The PDK used here is ASAP7 with modified .lib files: the timing, capacitance and power values were changed, while the .lef, .gds and wire RC files are unchanged. All results below are for the modified .lib, and differ from what the original PDK gives.

<file path="src/rtl/sw_scan_ctrl.sv">
// Sliding-window scan controller: tracks the cell position in a COL_N x ROW_N
// frame and reports each window whose bottom-right corner is the current cell.
module sw_scan_ctrl #(
    parameter int unsigned COL_N    = 39,
    parameter int unsigned ROW_N    = 29,
    parameter int unsigned WIN_C    = 7,
    parameter int unsigned WIN_R    = 15,
    parameter int unsigned STRIDE_C = 1,
    parameter int unsigned STRIDE_R = 1,
    parameter int unsigned CW       = 6,
    parameter int unsigned RW       = 5,
    parameter int unsigned IW       = 11
) (
    input  logic          clk,
    input  logic          rst,
    input  logic          i_valid,
    input  logic          i_sync,
    output logic          o_valid,
    output logic [CW-1:0] o_col,
    output logic [RW-1:0] o_row,
    output logic [IW-1:0] o_idx,
    output logic          o_sof,
    output logic          o_eof
);

    localparam int unsigned PCW = (STRIDE_C > 1) ? $clog2(STRIDE_C) : 1;
    localparam int unsigned PRW = (STRIDE_R > 1) ? $clog2(STRIDE_R) : 1;

    localparam logic [CW-1:0]  COL_LAST = CW'(COL_N - 1);
    localparam logic [RW-1:0]  ROW_LAST = RW'(ROW_N - 1);
    localparam logic [CW-1:0]  WC_LAST  = CW'(WIN_C - 1);
    localparam logic [RW-1:0]  WR_LAST  = RW'(WIN_R - 1);
    localparam logic [PCW-1:0] PC_LAST  = PCW'(STRIDE_C - 1);
    localparam logic [PRW-1:0] PR_LAST  = PRW'(STRIDE_R - 1);

    logic [CW-1:0]  col_q, col_d, cur_col, ocol_q, ocol_d;
    logic [RW-1:0]  row_q, row_d, cur_row, orow_q, orow_d;
    logic [PCW-1:0] phc_q, phc_d, cur_phc;
    logic [PRW-1:0] phr_q, phr_d, cur_phr;
    logic [IW-1:0]  idx_q, idx_d, cur_idx, oidx_q, oidx_d;
    logic           valid_q, valid_d, sof_q, sof_d, eof_q, eof_d;
    logic           col_ok, row_ok, col_at_last, row_at_last;

    // Position bookkeeping and window-completion decode for the incoming cell
    always_comb begin
        cur_col     = i_sync ? '0 : col_q;
        cur_row     = i_sync ? '0 : row_q;
        cur_phc     = i_sync ? '0 : phc_q;
        cur_phr     = i_sync ? '0 : phr_q;
        cur_idx     = i_sync ? '0 : idx_q;
        col_d       = cur_col;
        row_d       = cur_row;
        phc_d       = cur_phc;
        phr_d       = cur_phr;
        idx_d       = cur_idx;
        ocol_d      = ocol_q;
        orow_d      = orow_q;
        oidx_d      = oidx_q;
        valid_d     = 1'b0;
        sof_d       = 1'b0;
        eof_d       = 1'b0;
        col_at_last = (cur_col == COL_LAST);
        row_at_last = (cur_row == ROW_LAST);
        col_ok      = (cur_col >= WC_LAST) && (cur_phc == '0);
        row_ok      = (cur_row >= WR_LAST) && (cur_phr == '0);

        if (i_valid) begin
            sof_d = (cur_col == '0) && (cur_row == '0);
            eof_d = col_at_last && row_at_last;
            if (col_ok && row_ok) begin
                valid_d = 1'b1;
                ocol_d  = CW'(cur_col - WC_LAST);
                orow_d  = RW'(cur_row - WR_LAST);
                oidx_d  = cur_idx;
                idx_d   = IW'(cur_idx + IW'(1));
            end
            if (eof_d) begin
                idx_d = '0;
            end
            // Phases start at the first column/row that can close a window
            if (col_at_last) begin
                col_d = '0;
                phc_d = '0;
                if (row_at_last) begin
                    row_d = '0;
                    phr_d = '0;
                end else begin
                    row_d = RW'(cur_row + RW'(1));
                    if (cur_row >= WR_LAST) begin
                        phr_d = (cur_phr == PR_LAST) ? '0 : PRW'(cur_phr + PRW'(1));
                    end else begin
                        phr_d = '0;
                    end
                end
            end else begin
                col_d = CW'(cur_col + CW'(1));
                if (cur_col >= WC_LAST) begin
                    phc_d = (cur_phc == PC_LAST) ? '0 : PCW'(cur_phc + PCW'(1));
                end else begin
                    phc_d = '0;
                end
            end
        end
    end

    always_ff @(posedge clk or posedge rst) begin
        if (rst) begin
            col_q   <= '0;
            row_q   <= '0;
            phc_q   <= '0;
            phr_q   <= '0;
            idx_q   <= '0;
            ocol_q  <= '0;
            orow_q  <= '0;
            oidx_q  <= '0;
            valid_q <= 1'b0;
            sof_q   <= 1'b0;
            eof_q   <= 1'b0;
        end else begin
            col_q   <= col_d;
            row_q   <= row_d;
            phc_q   <= phc_d;
            phr_q   <= phr_d;
            idx_q   <= idx_d;
            ocol_q  <= ocol_d;
            orow_q  <= orow_d;
            oidx_q  <= oidx_d;
            valid_q <= valid_d;
            sof_q   <= sof_d;
            eof_q   <= eof_d;
        end
    end

    assign o_valid = valid_q;
    assign o_col   = ocol_q;
    assign o_row   = orow_q;
    assign o_idx   = oidx_q;
    assign o_sof   = sof_q;
    assign o_eof   = eof_q;

endmodule

</file>
<file path="config.mk">
export PLATFORM = asap7
export DESIGN_NAME = sw_scan_ctrl
export DESIGN_NICKNAME = d
export VERILOG_FILES = /design/src/rtl/sw_scan_ctrl.sv
export SDC_FILE = /design/constraint.sdc
export NUM_CORES = 1
export LEC_CHECK = 0
export BC_NLDM_LIB_FILES = /design/modified/asap7sc7p5t_AO_RVT_FF_nldm_211120.lib /design/modified/asap7sc7p5t_INVBUF_RVT_FF_nldm_220122.lib /design/modified/asap7sc7p5t_OA_RVT_FF_nldm_211120.lib /design/modified/asap7sc7p5t_SIMPLE_RVT_FF_nldm_211120.lib /design/modified/asap7sc7p5t_SEQ_RVT_FF_nldm_220123.lib
export BUFFER_PORTS_ARGS = -buffer_cell BUFx4_ASAP7_75t_R
export CORE_MARGIN = 1
export CORE_UTILIZATION = 45
export CORNER = BC
export DETAILED_ROUTE_END_ITERATION = 6
export GPL_ROUTABILITY_DRIVEN = 1
export PLACE_DENSITY = 0.76
export SLEW_MARGIN = 20
export SYNTH_ARGS = -nofsm -noshare
export SYNTH_HDL_FRONTEND = slang
export SYNTH_SLANG_ARGS = --single-unit
export TNS_END_PERCENT = 5
</file>
<file path="constraint.sdc">
# times in ps, capacitances in fF
create_clock -name clk -period 340 [get_ports clk]
set_input_delay 85 -clock clk [delete_from_list [all_inputs] [get_ports clk]]
set_output_delay 85 -clock clk [all_outputs]
set_load 5 [all_outputs]
</file>
<file path="asap7_excerpts/config.mk">
# Excerpt of asap7/config.mk
# The design's config.mk overrides what is set with ?=.
export DONT_USE_CELLS          = *x1p*_ASAP7* *xp*_ASAP7*
export DONT_USE_CELLS          += SDF* ICG*
export PLACE_DENSITY ?= 0.60
export MIN_ROUTING_LAYER       ?= M2
export MIN_CLK_ROUTING_LAYER   ?= M4
export MAX_ROUTING_LAYER       ?= M7
</file>
<file path="asap7_excerpts/tech.lef">
# Excerpt of asap7/lef/asap7_tech_1x_201209.lef
LAYER M1
  TYPE ROUTING ;
  DIRECTION VERTICAL ;
  PITCH 0.036 ;
  WIDTH 0.018 ;
END M1
LAYER M2
  TYPE ROUTING ;
  DIRECTION HORIZONTAL ;
  WIDTH 0.018 ;
  PITCH 0.045 0.036 ;
END M2
LAYER M3
  TYPE ROUTING ;
  DIRECTION VERTICAL ;
  PITCH 0.036 ;
  WIDTH 0.018 ;
END M3
LAYER M4
  TYPE ROUTING ;
  DIRECTION HORIZONTAL ;
  PITCH 0.048 ;
  WIDTH 0.024 ;
END M4
LAYER M5
  TYPE ROUTING ;
  DIRECTION VERTICAL ;
  PITCH 0.048 ;
  WIDTH 0.024 ;
END M5
LAYER M6
  TYPE ROUTING ;
  DIRECTION HORIZONTAL ;
  PITCH 0.064 ;
  WIDTH 0.032 ;
END M6
LAYER M7
  TYPE ROUTING ;
  DIRECTION VERTICAL ;
  PITCH 0.064 ;
  WIDTH 0.032 ;
  TYPE ROUTING ;
  DIRECTION VERTICAL ;
END M7
# Excerpt of asap7/lef/asap7sc7p5t_28_R_1x_220121a.lef
SITE asap7sc7p5t
  CLASS CORE ;
  SIZE 0.054 BY 0.270 ;
END asap7sc7p5t
</file>
<file path="asap7_excerpts/setRC.tcl">
# Excerpt of asap7/setRC.tcl
# Resistance in kohm and capacitance in fF, per um of wire. Final timing uses extracted values instead.
set_layer_rc -layer M2 -resistance 4.62311E-02 -capacitance 1.84542E-01
set_layer_rc -layer M3 -resistance 3.63251E-02 -capacitance 1.53955E-01
set_layer_rc -layer M4 -resistance 2.03083E-02 -capacitance 1.89434E-01
set_layer_rc -layer M5 -resistance 1.93005E-02 -capacitance 1.71593E-01
set_layer_rc -layer M6 -resistance 1.18619E-02 -capacitance 1.76146E-01
set_layer_rc -layer M7 -resistance 1.25311E-02 -capacitance 1.47030E-01
set_wire_rc -signal -resistance 3.23151E-02 -capacitance 1.73323E-01
set_wire_rc -clock -resistance 5.13971E-02 -capacitance 1.44549E-01
</file>
<file path="asap7_excerpts/modified/cells.lib">
/* modified .lib (not the original values) */
/* An excerpt, not the whole library; the values are the modified ones that the flow read. Cells:
   for some kinds of gate, the type with the most instances after synthesis (run 1). It also covers
   part of the worst setup path after layout (run 1). Some of that path's arcs have their delay
   table, with only the index points near the path's slews and loads. Further tables are examples,
   with their first few index points only. Units and nominal conditions, the same in each file, are
   given once. Other cells, attributes and tables are omitted. */
/* /design/modified/asap7sc7p5t_AO_RVT_FF_nldm_211120.lib (modified) */
library (asap7sc7p5t_AO_RVT_FF_nldm_211120) {
  delay_model : table_lookup;
  capacitive_load_unit (1,ff);
  leakage_power_unit : "1pW";
  time_unit : "1ps";
  voltage_unit : "1V";
  input_threshold_pct_fall : 50;
  input_threshold_pct_rise : 50;
  nom_voltage : 0.77;
  output_threshold_pct_fall : 50;
  output_threshold_pct_rise : 50;
  slew_lower_threshold_pct_fall : 10;
  slew_lower_threshold_pct_rise : 10;
  slew_upper_threshold_pct_fall : 90;
  slew_upper_threshold_pct_rise : 90;
  lu_table_template (delay_template_7x7_x1) {
    variable_1 : input_net_transition;
    variable_2 : total_output_net_capacitance;
  }
  cell (AOI21x1_ASAP7_75t_R) {
    area : 0.11664;
    leakage_power () {
      value : 49.2835;
    }
    pin (Y) {
      direction : output;
      function : "(!A1 * !B) + (!A2 * !B)";
      timing () {
        related_pin : "A1";
        timing_sense : negative_unate;
        timing_type : combinational;
        cell_rise (delay_template_7x7_x1) {
          index_1 ("5, 10, 20");
          index_2 ("0.36, 0.72, 1.44");
          values ( \
            "5.37133, 6.30393, 8.08088", \
            "6.21752, 7.25429, 9.06201", \
            "7.37524, 8.56904, 10.7004" \
          );
        }
      }
    }
    pin (A1) {
      direction : input;
      capacitance : 1.04142;
    }
    pin (A2) {
      direction : input;
      capacitance : 0.915407;
    }
    pin (B) {
      direction : input;
      capacitance : 1.04296;
    }
  }
}
/* /design/modified/asap7sc7p5t_INVBUF_RVT_FF_nldm_220122.lib (modified) */
library (asap7sc7p5t_INVBUF_RVT_FF_nldm_211120) {
  lu_table_template (delay_template_7x7_x1) {
    variable_1 : input_net_transition;
    variable_2 : total_output_net_capacitance;
  }
  cell (BUFx2_ASAP7_75t_R) {
    area : 0.0729;
    leakage_power () {
      value : 43.4893;
    }
    pin (Y) {
      direction : output;
      function : "A";
      timing () {
        related_pin : "A";
        timing_sense : positive_unate;
        timing_type : combinational;
        cell_rise (delay_template_7x7_x1) {
          index_1 ("5, 10");
          index_2 ("1.44, 2.88");
          values ( \
            "12.1913, 14.3885", \
            "13.6562, 15.8478" \
          );
        }
      }
    }
    pin (A) {
      direction : input;
      capacitance : 0.427011;
    }
  }
  cell (INVx1_ASAP7_75t_R) {
    area : 0.04374;
    leakage_power () {
      value : 22.179;
    }
    pin (Y) {
      direction : output;
      function : "!A";
      timing () {
        related_pin : "A";
        timing_sense : negative_unate;
        timing_type : combinational;
        cell_rise (delay_template_7x7_x1) {
          index_1 ("5, 10, 20");
          index_2 ("0.72, 1.44, 2.88");
          values ( \
            "5.45694, 7.53187, 11.5949", \
            "7.00985, 9.29875, 13.3435", \
            "9.20752, 12.2479, 17.0388" \
          );
        }
      }
    }
    pin (A) {
      direction : input;
      capacitance : 0.50595;
    }
  }
}
/* /design/modified/asap7sc7p5t_OA_RVT_FF_nldm_211120.lib (modified) */
library (asap7sc7p5t_OA_RVT_FF_nldm_211120) {
  lu_table_template (delay_template_7x7_x1) {
    variable_1 : input_net_transition;
    variable_2 : total_output_net_capacitance;
  }
  power_lut_template (power_template_7x7_x1) {
    variable_1 : input_transition_time;
    variable_2 : total_output_net_capacitance;
  }
  cell (OA21x2_ASAP7_75t_R) {
    area : 0.10206;
    leakage_power () {
      value : 76.9554;
    }
    pin (Y) {
      direction : output;
      function : "(A1 * B) + (A2 * B)";
      timing () {
        related_pin : "A1";
        timing_sense : positive_unate;
        timing_type : combinational;
        cell_rise (delay_template_7x7_x1) {
          index_1 ("5, 10");
          index_2 ("1.44, 2.88");
          values ( \
            "20.5141, 23.8333", \
            "22.431, 25.7509" \
          );
        }
      }
      internal_power () {
        related_pin : "B";
        when : "(!A1 * A2)";
        rise_power (power_template_7x7_x1) {
          index_1 ("5, 10");
          index_2 ("1.44, 2.88, 5.76");
          values ( \
            "0.187935, 0.196632, 0.206324", \
            "0.182828, 0.190948, 0.201155" \
          );
        }
      }
    }
    pin (A1) {
      direction : input;
      capacitance : 0.476135;
    }
    pin (A2) {
      direction : input;
      capacitance : 0.499337;
    }
    pin (B) {
      direction : input;
      capacitance : 0.489967;
    }
  }
}
/* /design/modified/asap7sc7p5t_SIMPLE_RVT_FF_nldm_211120.lib (modified) */
library (asap7sc7p5t_SIMPLE_RVT_FF_nldm_250407) {
  lu_table_template (delay_template_7x7) {
    variable_1 : input_net_transition;
    variable_2 : total_output_net_capacitance;
  }
  power_lut_template (power_template_7x7) {
    variable_1 : input_transition_time;
    variable_2 : total_output_net_capacitance;
  }
  cell (AND3x1_ASAP7_75t_R) {
    area : 0.08748;
    cell_leakage_power : 25.7929;
    leakage_power () {
      value : 25.7929;
    }
    pin (Y) {
      direction : output;
      function : "(A * B * C)";
    }
    pin (A) {
      direction : input;
      capacitance : 0.463859;
    }
    pin (B) {
      direction : input;
      capacitance : 0.434837;
    }
    pin (C) {
      direction : input;
      capacitance : 0.458246;
    }
  }
  cell (AND4x1_ASAP7_75t_R) {
    area : 0.10206;
    pin (Y) {
      direction : output;
      function : "(A * B * C * D)";
      timing () {
        related_pin : "D";
        timing_sense : positive_unate;
        timing_type : combinational;
        cell_rise (delay_template_7x7) {
          index_1 ("20, 40, 80");
          index_2 ("2.88, 5.76, 11.52");
          values ( \
            "43.2516, 55.0145, 76.7591", \
            "45.4735, 57.3544, 79.1783", \
            "48.6612, 60.6708, 82.6791" \
          );
        }
      }
    }
    pin (A) {
      direction : input;
      capacitance : 0.466889;
    }
    pin (B) {
      direction : input;
      capacitance : 0.43584;
    }
    pin (C) {
      direction : input;
      capacitance : 0.434599;
    }
    pin (D) {
      direction : input;
      capacitance : 0.44734;
    }
  }
  cell (NAND2x1_ASAP7_75t_R) {
    area : 0.08748;
    cell_leakage_power : 43.0835;
    leakage_power () {
      value : 43.0835;
    }
    pin (Y) {
      direction : output;
      function : "(!A) + (!B)";
      timing () {
        related_pin : "A";
        timing_sense : negative_unate;
        timing_type : combinational;
        cell_rise (delay_template_7x7) {
          index_1 ("5, 10");
          index_2 ("0.72, 1.44");
          values ( \
            "9.53858, 12.0014", \
            "11.5546, 14.0321" \
          );
        }
      }
      internal_power () {
        related_pin : "B";
        rise_power (power_template_7x7) {
          index_1 ("5, 10, 20");
          index_2 ("0.72, 1.44, 2.88");
          values ( \
            "0.132086, 0.144413, 0.155691", \
            "0.12047, 0.131165, 0.143604", \
            "0.116364, 0.122762, 0.131345" \
          );
        }
      }
    }
    pin (A) {
      direction : input;
      capacitance : 1.01424;
    }
    pin (B) {
      direction : input;
      capacitance : 1.01572;
    }
  }
  cell (NOR2x1_ASAP7_75t_R) {
    area : 0.08748;
    cell_leakage_power : 27.5237;
    leakage_power () {
      value : 27.5237;
    }
    pin (Y) {
      direction : output;
      function : "(!A * !B)";
    }
    pin (A) {
      direction : input;
      capacitance : 1.07855;
    }
    pin (B) {
      direction : input;
      capacitance : 1.09315;
    }
  }
  cell (NOR3x1_ASAP7_75t_R) {
    area : 0.16038;
    pin (Y) {
      direction : output;
      function : "(!A * !B * !C)";
      timing () {
        related_pin : "C";
        timing_sense : negative_unate;
        timing_type : combinational;
        cell_rise (delay_template_7x7) {
          index_1 ("20, 40");
          index_2 ("0.72, 1.44, 2.88");
          values ( \
            "15.451, 18.3744, 23.8276", \
            "18.057, 21.3821, 27.4387" \
          );
        }
      }
    }
    pin (A) {
      direction : input;
      capacitance : 1.42088;
    }
    pin (B) {
      direction : input;
      capacitance : 1.38253;
    }
    pin (C) {
      direction : input;
      capacitance : 1.34363;
    }
  }
  cell (OR3x1_ASAP7_75t_R) {
    area : 0.08748;
    cell_leakage_power : 37.1314;
    leakage_power () {
      value : 37.1314;
    }
    pin (Y) {
      direction : output;
      function : "(A) + (B) + (C)";
    }
    pin (A) {
      direction : input;
      capacitance : 0.660232;
    }
    pin (B) {
      direction : input;
      capacitance : 0.619319;
    }
    pin (C) {
      direction : input;
      capacitance : 0.652731;
    }
  }
  cell (OR5x1_ASAP7_75t_R) {
    area : 0.11664;
    pin (Y) {
      direction : output;
      function : "(A) + (B) + (C) + (D) + (E)";
      timing () {
        related_pin : "A";
        timing_sense : positive_unate;
        timing_type : combinational;
        cell_fall (delay_template_7x7) {
          index_1 ("40, 80");
          index_2 ("1.44, 2.88, 5.76");
          values ( \
            "48.2636, 55.0744, 66.2893", \
            "58.0433, 64.901, 76.3137" \
          );
        }
      }
    }
    pin (A) {
      direction : input;
      capacitance : 0.573013;
    }
    pin (B) {
      direction : input;
      capacitance : 0.527703;
    }
    pin (C) {
      direction : input;
      capacitance : 0.525679;
    }
    pin (D) {
      direction : input;
      capacitance : 0.526089;
    }
    pin (E) {
      direction : input;
      capacitance : 0.567265;
    }
  }
  cell (TIEHIx1_ASAP7_75t_R) {
    area : 0.04374;
    cell_leakage_power : 0.622689;
    leakage_power () {
      value : 0.622689;
    }
    pin (H) {
      direction : output;
      function : "1";
    }
  }
  cell (XNOR2x2_ASAP7_75t_R) {
    area : 0.16038;
    cell_leakage_power : 94.1626;
    leakage_power () {
      value : 94.1626;
    }
    pin (Y) {
      direction : output;
      function : "(A * B) + (!A * !B)";
      timing () {
        related_pin : "B";
        timing_sense : non_unate;
        timing_type : combinational;
        cell_rise (delay_template_7x7) {
          index_1 ("40, 80");
          index_2 ("1.44, 2.88");
          values ( \
            "33.5808, 36.3012", \
            "39.8222, 42.5567" \
          );
        }
      }
    }
    pin (A) {
      direction : input;
      capacitance : 1.04977;
    }
    pin (B) {
      direction : input;
      capacitance : 0.98391;
    }
  }
}
/* /design/modified/asap7sc7p5t_SEQ_RVT_FF_nldm_220123.lib (modified) */
library (asap7sc7p5t_SEQ_RVT_FF_nldm_220123) {
  lu_table_template (delay_template_7x7) {
    variable_1 : input_net_transition;
    variable_2 : total_output_net_capacitance;
  }
  power_lut_template (passive_power_template_7x1) {
    variable_1 : input_transition_time;
  }
  cell (DFFASRHQNx1_ASAP7_75t_R) {
    area : 0.37908;
    leakage_power () {
      value : 80.0818;
    }
    pin (QN) {
      direction : output;
      function : "IQN";
      timing () {
        related_pin : "CLK";
        timing_sense : non_unate;
        timing_type : rising_edge;
        cell_fall (delay_template_7x7) {
          index_1 ("20, 40, 80");
          index_2 ("2.88, 5.76");
          values ( \
            "71.5387, 85.022", \
            "77.3314, 90.8256", \
            "85.0479, 98.5359" \
          );
        }
      }
    }
    pin (CLK) {
      direction : input;
      capacitance : 0.347175;
      internal_power () {
        when : "(!D * !RESETN * !SETN * !QN)";
        rise_power (passive_power_template_7x1) {
          index_1 ("5, 10");
          values ( \
            "0.28098, 0.276914" \
          );
        }
      }
    }
    pin (D) {
      direction : input;
      capacitance : 0.430166;
    }
    pin (RESETN) {
      direction : input;
      capacitance : 0.554007;
    }
    pin (SETN) {
      direction : input;
      capacitance : 0.803477;
    }
    ff (IQN,IQNN) {
      clear : "!SETN";
      clocked_on : "CLK";
      next_state : "!D";
      preset : "!RESETN";
    }
  }
}
</file>
Results with the modified .lib:
## The excerpt's cells in the synthesized netlist (run 1)

Instances and area:

| library cell | count | area (µm²) |
|---|---|---|
| DFFASRHQNx1 | 49 | 18.575 |
| INVx1 | 41 | 1.793 |
| NAND2x1 | 22 | 1.925 |
| OA21x2 | 19 | 1.939 |
| OR3x1 | 18 | 1.575 |
| BUFx2 | 18 | 1.312 |
| AND3x1 | 13 | 1.137 |
| AOI21x1 | 10 | 1.166 |
| NOR2x1 | 8 | 0.700 |
| AND4x1 | 6 | 0.612 |
| XNOR2x2 | 5 | 0.802 |
| OR5x1 | 3 | 0.350 |
| NOR3x1 | 2 | 0.321 |
| TIEHIx1 | 1 | 0.044 |
| other types (17) | 62 | 6.386 |
| total | 277 | 38.637 |

## Cell delays on the worst setup path of the routed design (run 1)

With extracted wires. A load is pins plus wire; the timer also models wire resistance, so a delay can differ from the table's value at that load.

| start of the path | value |
|---|---|
| kind | reg-to-reg |
| clock arrival at the launching flip-flop | 35.2 ps |

Arc by arc:

| library cell | timing arc | edge in and out | input wire delay (ps) | input transition (ps) | load capacitance (fF) | arc delay (ps) |
|---|---|---|---|---|---|---|
| DFFASRHQNx1 | CLK->QN | rise->fall | 0.0 | 24.2 | 5.07 | 82.5 |
| OR5x1 | A->Y | fall->fall | 1.1 | 55.3 | 1.96 | 54.4 |
| NOR3x1 | C->Y | fall->rise | 0.1 | 24.9 | 0.55 | 15.4 |
| AND4x1 | D->Y | rise->rise | 0.0 | 23.7 | 5.02 | 52.2 |
| XNOR2x2 | B->Y | rise->rise | 0.4 | 51.3 | 0.48 | 33.5 |
| AND2x2 | B->Y | rise->rise | 0.0 | 8.6 | 0.58 | 19.8 |

| at the end point | value |
|---|---|
| arrival time | 294.8 ps |
| required time | 359.4 ps |
| setup slack | 64.6 ps |

Results with the modified .lib:
==> impl_metrics.yaml, run 1 <==
finish:
  drive_gt1_share_pct: 28.1
  seq_area_sq_um: 18.6
  fin_util_pct: 53.4
  antenna_cells: 0
  fillers: 439
  multi_input_area_sq_um: 15.9
  area_growth_pct: 17.1
  nNetsFinal: 352
  final_cell_area_sq_um: 45.2
worst_setup_path:
  cp_cell_sequence: "OR5x1, NOR3x1, AND4x1, XNOR2x2, AND2x2"
  critPathCaptureType: "flip-flop"
  r2r_start: "idx_q[0]"
  worst-r2r-cell-count: 5
  regToRegSetupSlack_ps: 65
  worstSetupPathType: "reg2reg"
  r2r-end: "idx_q[6]"
  slowest_stage: "DFFASRHQNx1"
  start_kind: "flip-flop"
  worstPathRequired_ps: 359
  cp_top_family: "simple AND/OR/NAND/NOR gates"
  cp.buffers_inverters: 0
  cp_slowest_stage_delay_ps: 83
  arrival_ps: 295
  crit_fanout: 6
  critPathLaunch: "idx_q[0]"
clocking:
  clk_latency_ps: 35
  cts-root-buf: "BUFx2"
  post_cts_resized: 0
  h-tree-depth: 2
  cts_tree: "done"
  clock-sinks: 49
  cts_hold_buf: 0
  cts_buffers: 5
  cts.clk_slew.worst_paths_ps: 24
  cts_buffer_depth: 2
  cts_setup_buffers: 0
drt:
  m2_length_microns: 233
  wl_m3_microns: 338
  wl_m4_microns: 48
  ant_nets: 0
  vias_per_cell: 5.98
  wl_microns: 635
  dr_total_vias: 2495
  first_pass_iters: 3
  drtIter0Drc: 107
  detail_route.wl_per_cell_microns: 1.52
  drc_errors: 0
placement:
  placed_area_sq_um: 44.6
  place_hpwl_microns: 479
  routabilityCongestion: 0.558
  portBuffers: 28
die:
  io_pins: 29
  core_area_sq_um: 84.8
  start_util_pct: 45.6
  die_w_microns: 11.3
  rows: 34
  die_area_sq_um: 127
  fp.dieH_microns: 11.3
timing:
  setup_violations: 0
  tightest_slew_ps: 146
  fin_crit_ps: 275
  period_share_pct: 81.0
  skew_ps: 3.13
  hold_viol: 0
  slew_headroom_pct: 54.5
  slew_violations: 0
  setup_tns_ps: 0
  rsz0062_at_grt: "false"
  fmax_mhz: 3630
global_route:
  grt_max_degree: 31
  grt-ovfl-total: 0
  grt_pass1_wl_mm: 1.06
  grt_usage_pct: 6.46
  grt_pass1_vias: 2335
power_and_ir_drop:
  ir_drop_mv: 1.33
  pwr_density_cell_mw_per_mm2: 5650
  p_leak_nw: 11.6
synth:
  ys_ff_latch: 49
  yosysTopAreaCellShare_pct: 48.1
  ys_warn_count: 1
  synth_cell_types: 31
  synth_top_cells_by_area: "DFFASRHQNx1, OA21x2, NAND2x1"
  synth.avg_cell_area_sq_um: 0.139
  async_flop_share_pct: 100
  synth_area_sq_um: 38.6
  syn_inst: 277
  yosysTopAreaCell: "DFFASRHQNx1"
  synth_common_cells: "DFFASRHQNx1, INVx1, NAND2x1, OA21x2"
  yosysSeqAreaShare_pct: 48.1
  synth_most_common_cell: "DFFASRHQNx1"
  synth_ff_type: "DFFASRHQNx1"
hold_path:
  hold_path_class: "reg2reg"
  min_path_cells: 1
  hold_path.startpoint: "o_col[5]"
  whs_endpoint: "o_col[5]"
outcome:
  status: "complete, no violations"
job:
  maxCapViolCount: 0
## area by class of cell
class,instances,area share [%]
Clock buffer,6,0.967
Clock inverter,2,0.387
Inverter,43,4.22
Multi-Input combinational cell,158,35.1
Sequential cell,49,41.1
Tap cell,68,4.38
Tie cell,49,4.74
Timing Repair Buffer,42,9.16
## worst max-delay path by stage
stage	slack, ps	cells past startpoint	endpoint
after floorplan	58	8	idx_q[9]
after global placement	40	6	idx_q[6]
after detailed placement	37	6	idx_q[6]
after CTS	64	5	idx_q[6]
after global routing	56	5	idx_q[6]
final	65	5	idx_q[6]
## power breakdown
part | total (mW) | leakage, nW | internal (mW) | switching (mW)
Combinational | 0.0550 | 9.24 | 0.0204 | 0.0346
Sequential | 0.126 | 2.16 | 0.122 | 0.00308
Clock | 0.0751 | 0.219 | 0.0204 | 0.0548
## metrics by stage
step                      power [mW]  std cells  setup WS [ps]  hold WS (ps)
after global placement         0.184        409           39.9          50.2
after CTS                      0.258        417           63.9          51.0
after detailed placement       0.185        409           37.5          50.7
after global routing           0.267        417           55.7          52.6
final                          0.256        417           64.6          50.3
after floorplan                0.169        325           57.9          48.5
## logic make-up after synthesis
kind of cell           synth area share [%]
buffers and inverters                  10.8
other                                 0.113
flip-flops                             48.1
AND/OR/NAND/NOR                        24.1
XOR/XNOR                               2.91
AO/OA/AOI/OAI                          14.0
## routing by layer
layer,global-route usage [%],vias to the layer above,part of all wire [%]
M5,1.34,0,2.2
M7,0,-,0
M2,13.8,1372,37
M3,14.4,116,53
M4,1.78,21,7.6
M1,-,986,-
M6,0,0,0
## cell usage in the layout (no fill, tap or decap)
| cell | n |
|---|---|
| NOR2x1 | 8 |
| OA21x2 | 19 |
| BUFx4 | 28 |
| OA211x2 | 2 |
| INVx4 | 2 |
| BUFx2 | 6 |
| NAND2x1 | 22 |
| OR4x1 | 7 |
| OAI21x1 | 7 |
| NOR3x1 | 2 |
| INVx1 | 41 |
| DFFASRHQNx1 | 49 |
| AOI21x1 | 10 |
| NAND3x1 | 1 |
| BUFx3 | 13 |
| XNOR2x2 | 5 |
| INVx2 | 2 |
| AND2x2 | 10 |
| OR3x1 | 18 |
| AO32x1 | 1 |
| AO22x1 | 1 |
| AND3x1 | 13 |
| TIEHIx1 | 49 |
| OAI22x1 | 1 |
| AO21x1 | 10 |
| OR2x2 | 7 |
| OR5x1 | 3 |
| AND5x1 | 2 |
| XOR2x2 | 2 |
| OR3x2 | 1 |
| AND4x1 | 6 |
| BUFx6f | 1 |
## sequential cells by signal (all words and copies together) (netlist names)
register and flops:
idx_q 11, o_idx 11, col_q 6, o_col 6
o_row 5, row_q 5, o_eof 1, o_sof 1
o_valid 1, phc_q 1, phr_q 1
Note: power is estimated with default switching activity, not from simulation.
==> inputs of run 2 (changes only) <==
==> constraint.sdc (replaced) <==
# times in ps, capacitances in fF
create_clock -name clk -period 270 [get_ports clk]
set_input_delay 67.5 -clock clk [delete_from_list [all_inputs] [get_ports clk]]
set_output_delay 67.5 -clock clk [all_outputs]
set_load 5 [all_outputs]
Results with the modified .lib:
==> run 2 against run 1 <==
  * Hold slack worse by 7.8 ps
  * Critical path type unchanged
  * Sequential share of layout area down 2.0 points
  * Combinational power up 31%
==> impl_metrics.yaml, run 2 (same netlist as run 1, synthesis figures left out) <==
global_route:
  grt-ovfl-total: 0
  grt_pass1_wl_mm: 1.12
  grt_max_degree: 30
  grt_usage_pct: 6.84
  grt_pass1_vias: 2522
drt:
  drtIter0Drc: 54
  drc_errors: 0
  wl_microns: 673
  dr_total_vias: 2623
  vias_per_cell: 6.06
  first_pass_iters: 3
  detail_route.wl_per_cell_microns: 1.55
  ant_nets: 0
die:
  start_util_pct: 45.6
  rows: 34
  die_area_sq_um: 127
  io_pins: 29
  die_w_microns: 11.3
  core_area_sq_um: 84.8
  fp.dieH_microns: 11.3
finish:
  finalNonFillerCells: 433
  final_cell_mix: "DFFASRHQNx1, TIEHIx1, INVx1"
  drive_gt1_share_pct: 31.2
  antenna_cells: 0
  area_growth_pct: 23.0
  nNetsFinal: 368
worst_setup_path:
  regToRegSetupSlack_ps: 18
  worst-r2r-cell-count: 6
  r2r-end: "idx_q[9]"
  worstPathRequired_ps: 289
  worstSetupPathType: "reg2reg"
  critPathCaptureType: "flip-flop"
  arrival_ps: 272
  critPathLaunch: "idx_q[3]"
  crit_path_end: "idx_q[9]"
  crit_fanout: 5
  start_kind: "flip-flop"
  r2r_start: "idx_q[3]"
timing:
  hold_viol: 0
  skew_ps: 3.09
  fin_crit_ps: 252
  fmax_mhz: 3970
  slew_violations: 0
  rsz0062_at_grt: "false"
  slew_headroom_pct: 65.6
  setup_violations: 0
  setup_tns_ps: 0
  tightest_slew_ps: 110
  period_share_pct: 93.4
clocking:
  cts_tree: "done"
  cts_hold_buf: 0
  cts-root-buf: "BUFx2"
  cts_buffers: 5
  cts_buffer_depth: 2
  cts.clk_slew.worst_paths_ps: 25
  cts_setup_buffers: 0
  clk_latency_ps: 36
  clock-sinks: 49
  post_cts_resized: 0
  h-tree-depth: 2
placement:
  routabilityCongestion: 0.557
  portBuffers: 28
  dp_cells: 425
  place_hpwl_microns: 525
power_and_ir_drop:
  p_leak_nw: 13.2
  pwr_density_cell_mw_per_mm2: 8130
  ir_drop_mv: 2.74
job:
  maxCapViolCount: 0
outcome:
  status: "complete, no violations"
hold_path:
  hold_path_class: "in2async"
run 2: metal layers:
| metal | share of wire (%) | wire [microns] | vias up | GRT usage, % |
|---|---|---|---|---|
| M1 | - | - | 1018 | - |
| M2 | 36 | 239 | 1442 | 15.3 |
| M3 | 53 | 357 | 142 | 14.7 |
| M4 | 9.2 | 62 | 21 | 1.78 |
| M5 | 1.9 | 13 | 0 | 1.44 |
| M6 | 0 | 0 | 0 | 0 |
| M7 | 0 | 0 | - | 0 |
run 2: area by class of cell:
cell class | instances | area (sq um)
sequential | 49 | 18.6
inverter | 43 | 1.91
clock buffer | 8 | 1.21
timing repair buffer | 58 | 5.83
tap | 68 | 1.98
fill | 420 | 37.3
multi-input combinational | 158 | 15.9
tie | 49 | 2.14
run 2: power by group:
group	leakage [nW]	internal (mW)	switching (mW)
registers	2.16	0.154	0.00317
clock network	0.527	0.0878	0.0690
logic	10.5	0.0272	0.0448
total	13.2	0.269	0.117
run 2: worst min-delay path by stage:
stage	endpoint	cells after the start	startpoint	slack, ps
after global placement	o_idx[3]	1	o_idx[3]	51
after detailed placement	o_col[5]	1	o_col[5]	51
final	o_idx[0]	2	rst	43
after floorplan	o_idx[3]	1	o_idx[3]	49
after CTS	o_sof	2	i_valid	46
after global routing	o_idx[0]	2	rst	44
run 2: critical path, stage by stage, from the launching register on:
cell	delay [ps]
DFFASRHQNx1	66
OR5x1	55
BUFx6f	18
OR3x1	34
NOR2x1	16
AND3x1	26
OA21x2	20
run 2: per-stage QoR:
step	cell area (sq um)	hold slack [ps]	util [%]	power, mW	setup slack (ps)
after detailed placement	46.3	51.0	54.6	0.234	1.27
after global routing	47.5	43.8	56.1	0.400	15.2
after global placement	46.3	51.2	54.6	0.234	3.56
final	47.5	42.6	56.1	0.386	17.8
after floorplan	40.7	48.5	-	0.213	5.43
after CTS	47.5	46.0	56.1	0.389	21.1
==> inputs of run 3 (changes only) <==
--- a/config.mk
+++ b/config.mk
@@ -7,6 +7,7 @@
 export LEC_CHECK = 0
 export BC_NLDM_LIB_FILES = /design/modified/asap7sc7p5t_AO_RVT_FF_nldm_211120.lib /design/modified/asap7sc7p5t_INVBUF_RVT_FF_nldm_220122.lib /design/modified/asap7sc7p5t_OA_RVT_FF_nldm_211120.lib /design/modified/asap7sc7p5t_SIMPLE_RVT_FF_nldm_211120.lib /design/modified/asap7sc7p5t_SEQ_RVT_FF_nldm_220123.lib
 export BUFFER_PORTS_ARGS = -buffer_cell BUFx4_ASAP7_75t_R
+export CAP_MARGIN = 20
 export CORE_MARGIN = 1
 export CORE_UTILIZATION = 45
 export CORNER = BC
==> constraint.sdc (replaced) <==
# times in ps, capacitances in fF
create_clock -name clk -period 270 [get_ports clk]
set_input_delay 54 -clock clk [delete_from_list [all_inputs] [get_ports clk]]
set_output_delay 54 -clock clk [all_outputs]
set_load 5 [all_outputs]
Results with the modified .lib:
==> run 3 against run 2 <==
  * Clock power down 38%
  * Sequential power about the same
  * Final area down 2.3%
  * Via count up 1.1%
  * Global-route usage down 0.085 points
  * Utilization down 1.3 points
  * Flip-flop and latch count unchanged
  * Non-clock buffer count down 3
  * Total power down 16%
==> impl_metrics.yaml, run 3 (same netlist as run 1, synthesis figures left out) <==
drt:
  dr_total_vias: 2651
  drc_errors: 0
  detail_route.wl_per_cell_microns: 1.55
  vias_per_cell: 6.18
  wl_microns: 665
  wl_m4_microns: 57
  wl_m3_microns: 353
  first_pass_iters: 3
  m2_length_microns: 239
  ant_nets: 0
  drtIter0Drc: 73
power_and_ir_drop:
  seq_power_share_pct: 48.2
  pwr_density_cell_mw_per_mm2: 7030
  clkPwrFrac_pct: 29.8
  netSwitchingPower_uw: 110
  power_frac_comb_pct: 21.9
  p_leak_nw: 12.5
  swShare_pct: 33.7
  ir_drop_mv: 1.73
  p_int_uw: 216
placement:
  place_hpwl_microns: 510
  portBuffers: 28
  routabilityCongestion: 0.561
clocking:
  clock-sinks: 49
  cts-root-buf: "BUFx2"
  cts_buffers: 5
  cts.clk_slew.worst_paths_ps: 23
  cts_tree: "done"
  clk_latency_ps: 35
  post_cts_resized: 0
  cts_buffer_depth: 2
  cts_hold_buf: 0
  h-tree-depth: 2
  cts_setup_buffers: 0
job:
  maxCapViolCount: 0
worst_setup_path:
  worstPathRequired_ps: 288
  worstSetupPathType: "reg2reg"
  critPathCaptureType: "flip-flop"
  timing.critical_path.mode_cell: "AND2x2"
  crit_fanout: 12
  r2r_start: "row_q[3]"
  regToRegSetupSlack_ps: 11
  crit_cells: 7
  cp.buffers_inverters: 2
  arrival_ps: 278
  cp_top_family: "simple AND/OR/NAND/NOR gates"
  r2r-end: "o_col[1]"
  start_kind: "flip-flop"
  cp_slowest_stage_delay_ps: 62
  slowest_stage: "DFFASRHQNx1"
  cp_cell_sequence: "OR3x1, AND2x2, OR3x2, INVx2, BUFx3, AND2x2, AO21x1"
  worst-r2r-cell-count: 7
outcome:
  status: "complete, no violations"
finish:
  fillers: 446
  nNetsFinal: 365
  area_growth_pct: 20.2
  final_cell_mix: "DFFASRHQNx1, TIEHIx1, INVx1"
  fin_util_pct: 54.8
  antenna_cells: 0
  drive_gt1_share_pct: 30.5
timing:
  hold_viol: 0
  fin_crit_ps: 259
  fin_hold_ws_ps: 29.7
  fmax_mhz: 3850
  rsz0062_at_grt: "false"
  slew_headroom_pct: 66.4
  setup_tns_ps: 0
  setup_violations: 0
  period_share_pct: 96.1
  skew_ps: 3.82
  tightest_slew_ps: 107
  slew_violations: 0
die:
  core_area_sq_um: 84.8
  io_pins: 29
  start_util_pct: 45.6
  fp.dieH_microns: 11.3
  rows: 34
  die_area_sq_um: 127
  die_w_microns: 11.3
global_route:
  grt_pass1_wl_mm: 1.11
  grt_max_degree: 30
  grt_usage_pct: 6.76
  grt_pass1_vias: 2460
  grt-ovfl-total: 0
hold_path:
  hold_path_class: "in2async"
run 3: cell count changes in the layout (fill, tap and decap cells not counted), sizes merged:
cell,before,now
BUF,66,62
run 3: layout make-up:
cell class / instances / area, sq um / share of cell area, %
Clock buffer: 7 / 0.612 / 1.32
Inverter: 43 / 1.91 / 4.11
Multi-Input combinational cell: 158 / 15.9 / 34.2
Sequential cell: 49 / 18.6 / 40.0
Tap cell: 68 / 1.98 / 4.27
Tie cell: 49 / 2.14 / 4.62
Timing Repair Buffer: 55 / 5.34 / 11.5
run 3: per-stage QoR:
step | instance area (sq um) | std cells | total power [mW] | worst slack (ps)
after floorplan | 40.7 | 325 | 0.213 | 10.3
after global placement | 45.6 | 420 | 0.233 | 6.66
after detailed placement | 45.6 | 420 | 0.234 | 4.72
after CTS | 46.2 | 427 | 0.329 | 7.64
after global routing | 46.4 | 429 | 0.339 | 3.42
final | 46.4 | 429 | 0.326 | 10.5
run 3: power groups by stage:
stage / sequential (mW) / clock (mW) / combinational, mW
global placement: 0.162 / 0 / 0.0713
global route: 0.158 / 0.106 / 0.0755
finish: 0.157 / 0.0973 / 0.0715
detailed placement: 0.162 / 0 / 0.0716
floorplan: 0.161 / 0 / 0.0512
CTS: 0.158 / 0.0994 / 0.0720
run 3: worst max path at each step:
stage | from | end | slack, ps
after detailed placement | i_sync | idx_q[6] | 5
final | row_q[3] | o_col[1] | 11
after floorplan | idx_q[1] | idx_q[6] | 10
after global placement | i_sync | idx_q[6] | 7
after CTS | row_q[3] | o_col[1] | 8
after global routing | row_q[3] | o_col[1] | 3
run 3: layer usage:
layer  part of all wire, %  global-route usage (%)  vias to the layer above
M7                       0                       0                        -
M6                       0                       0                        0
M5                     2.1                    1.58                        0
M4                     8.6                    1.84                       27
M3                      53                    14.2                      135
M2                      36                    15.3                     1478
M1                       -                       -                     1011
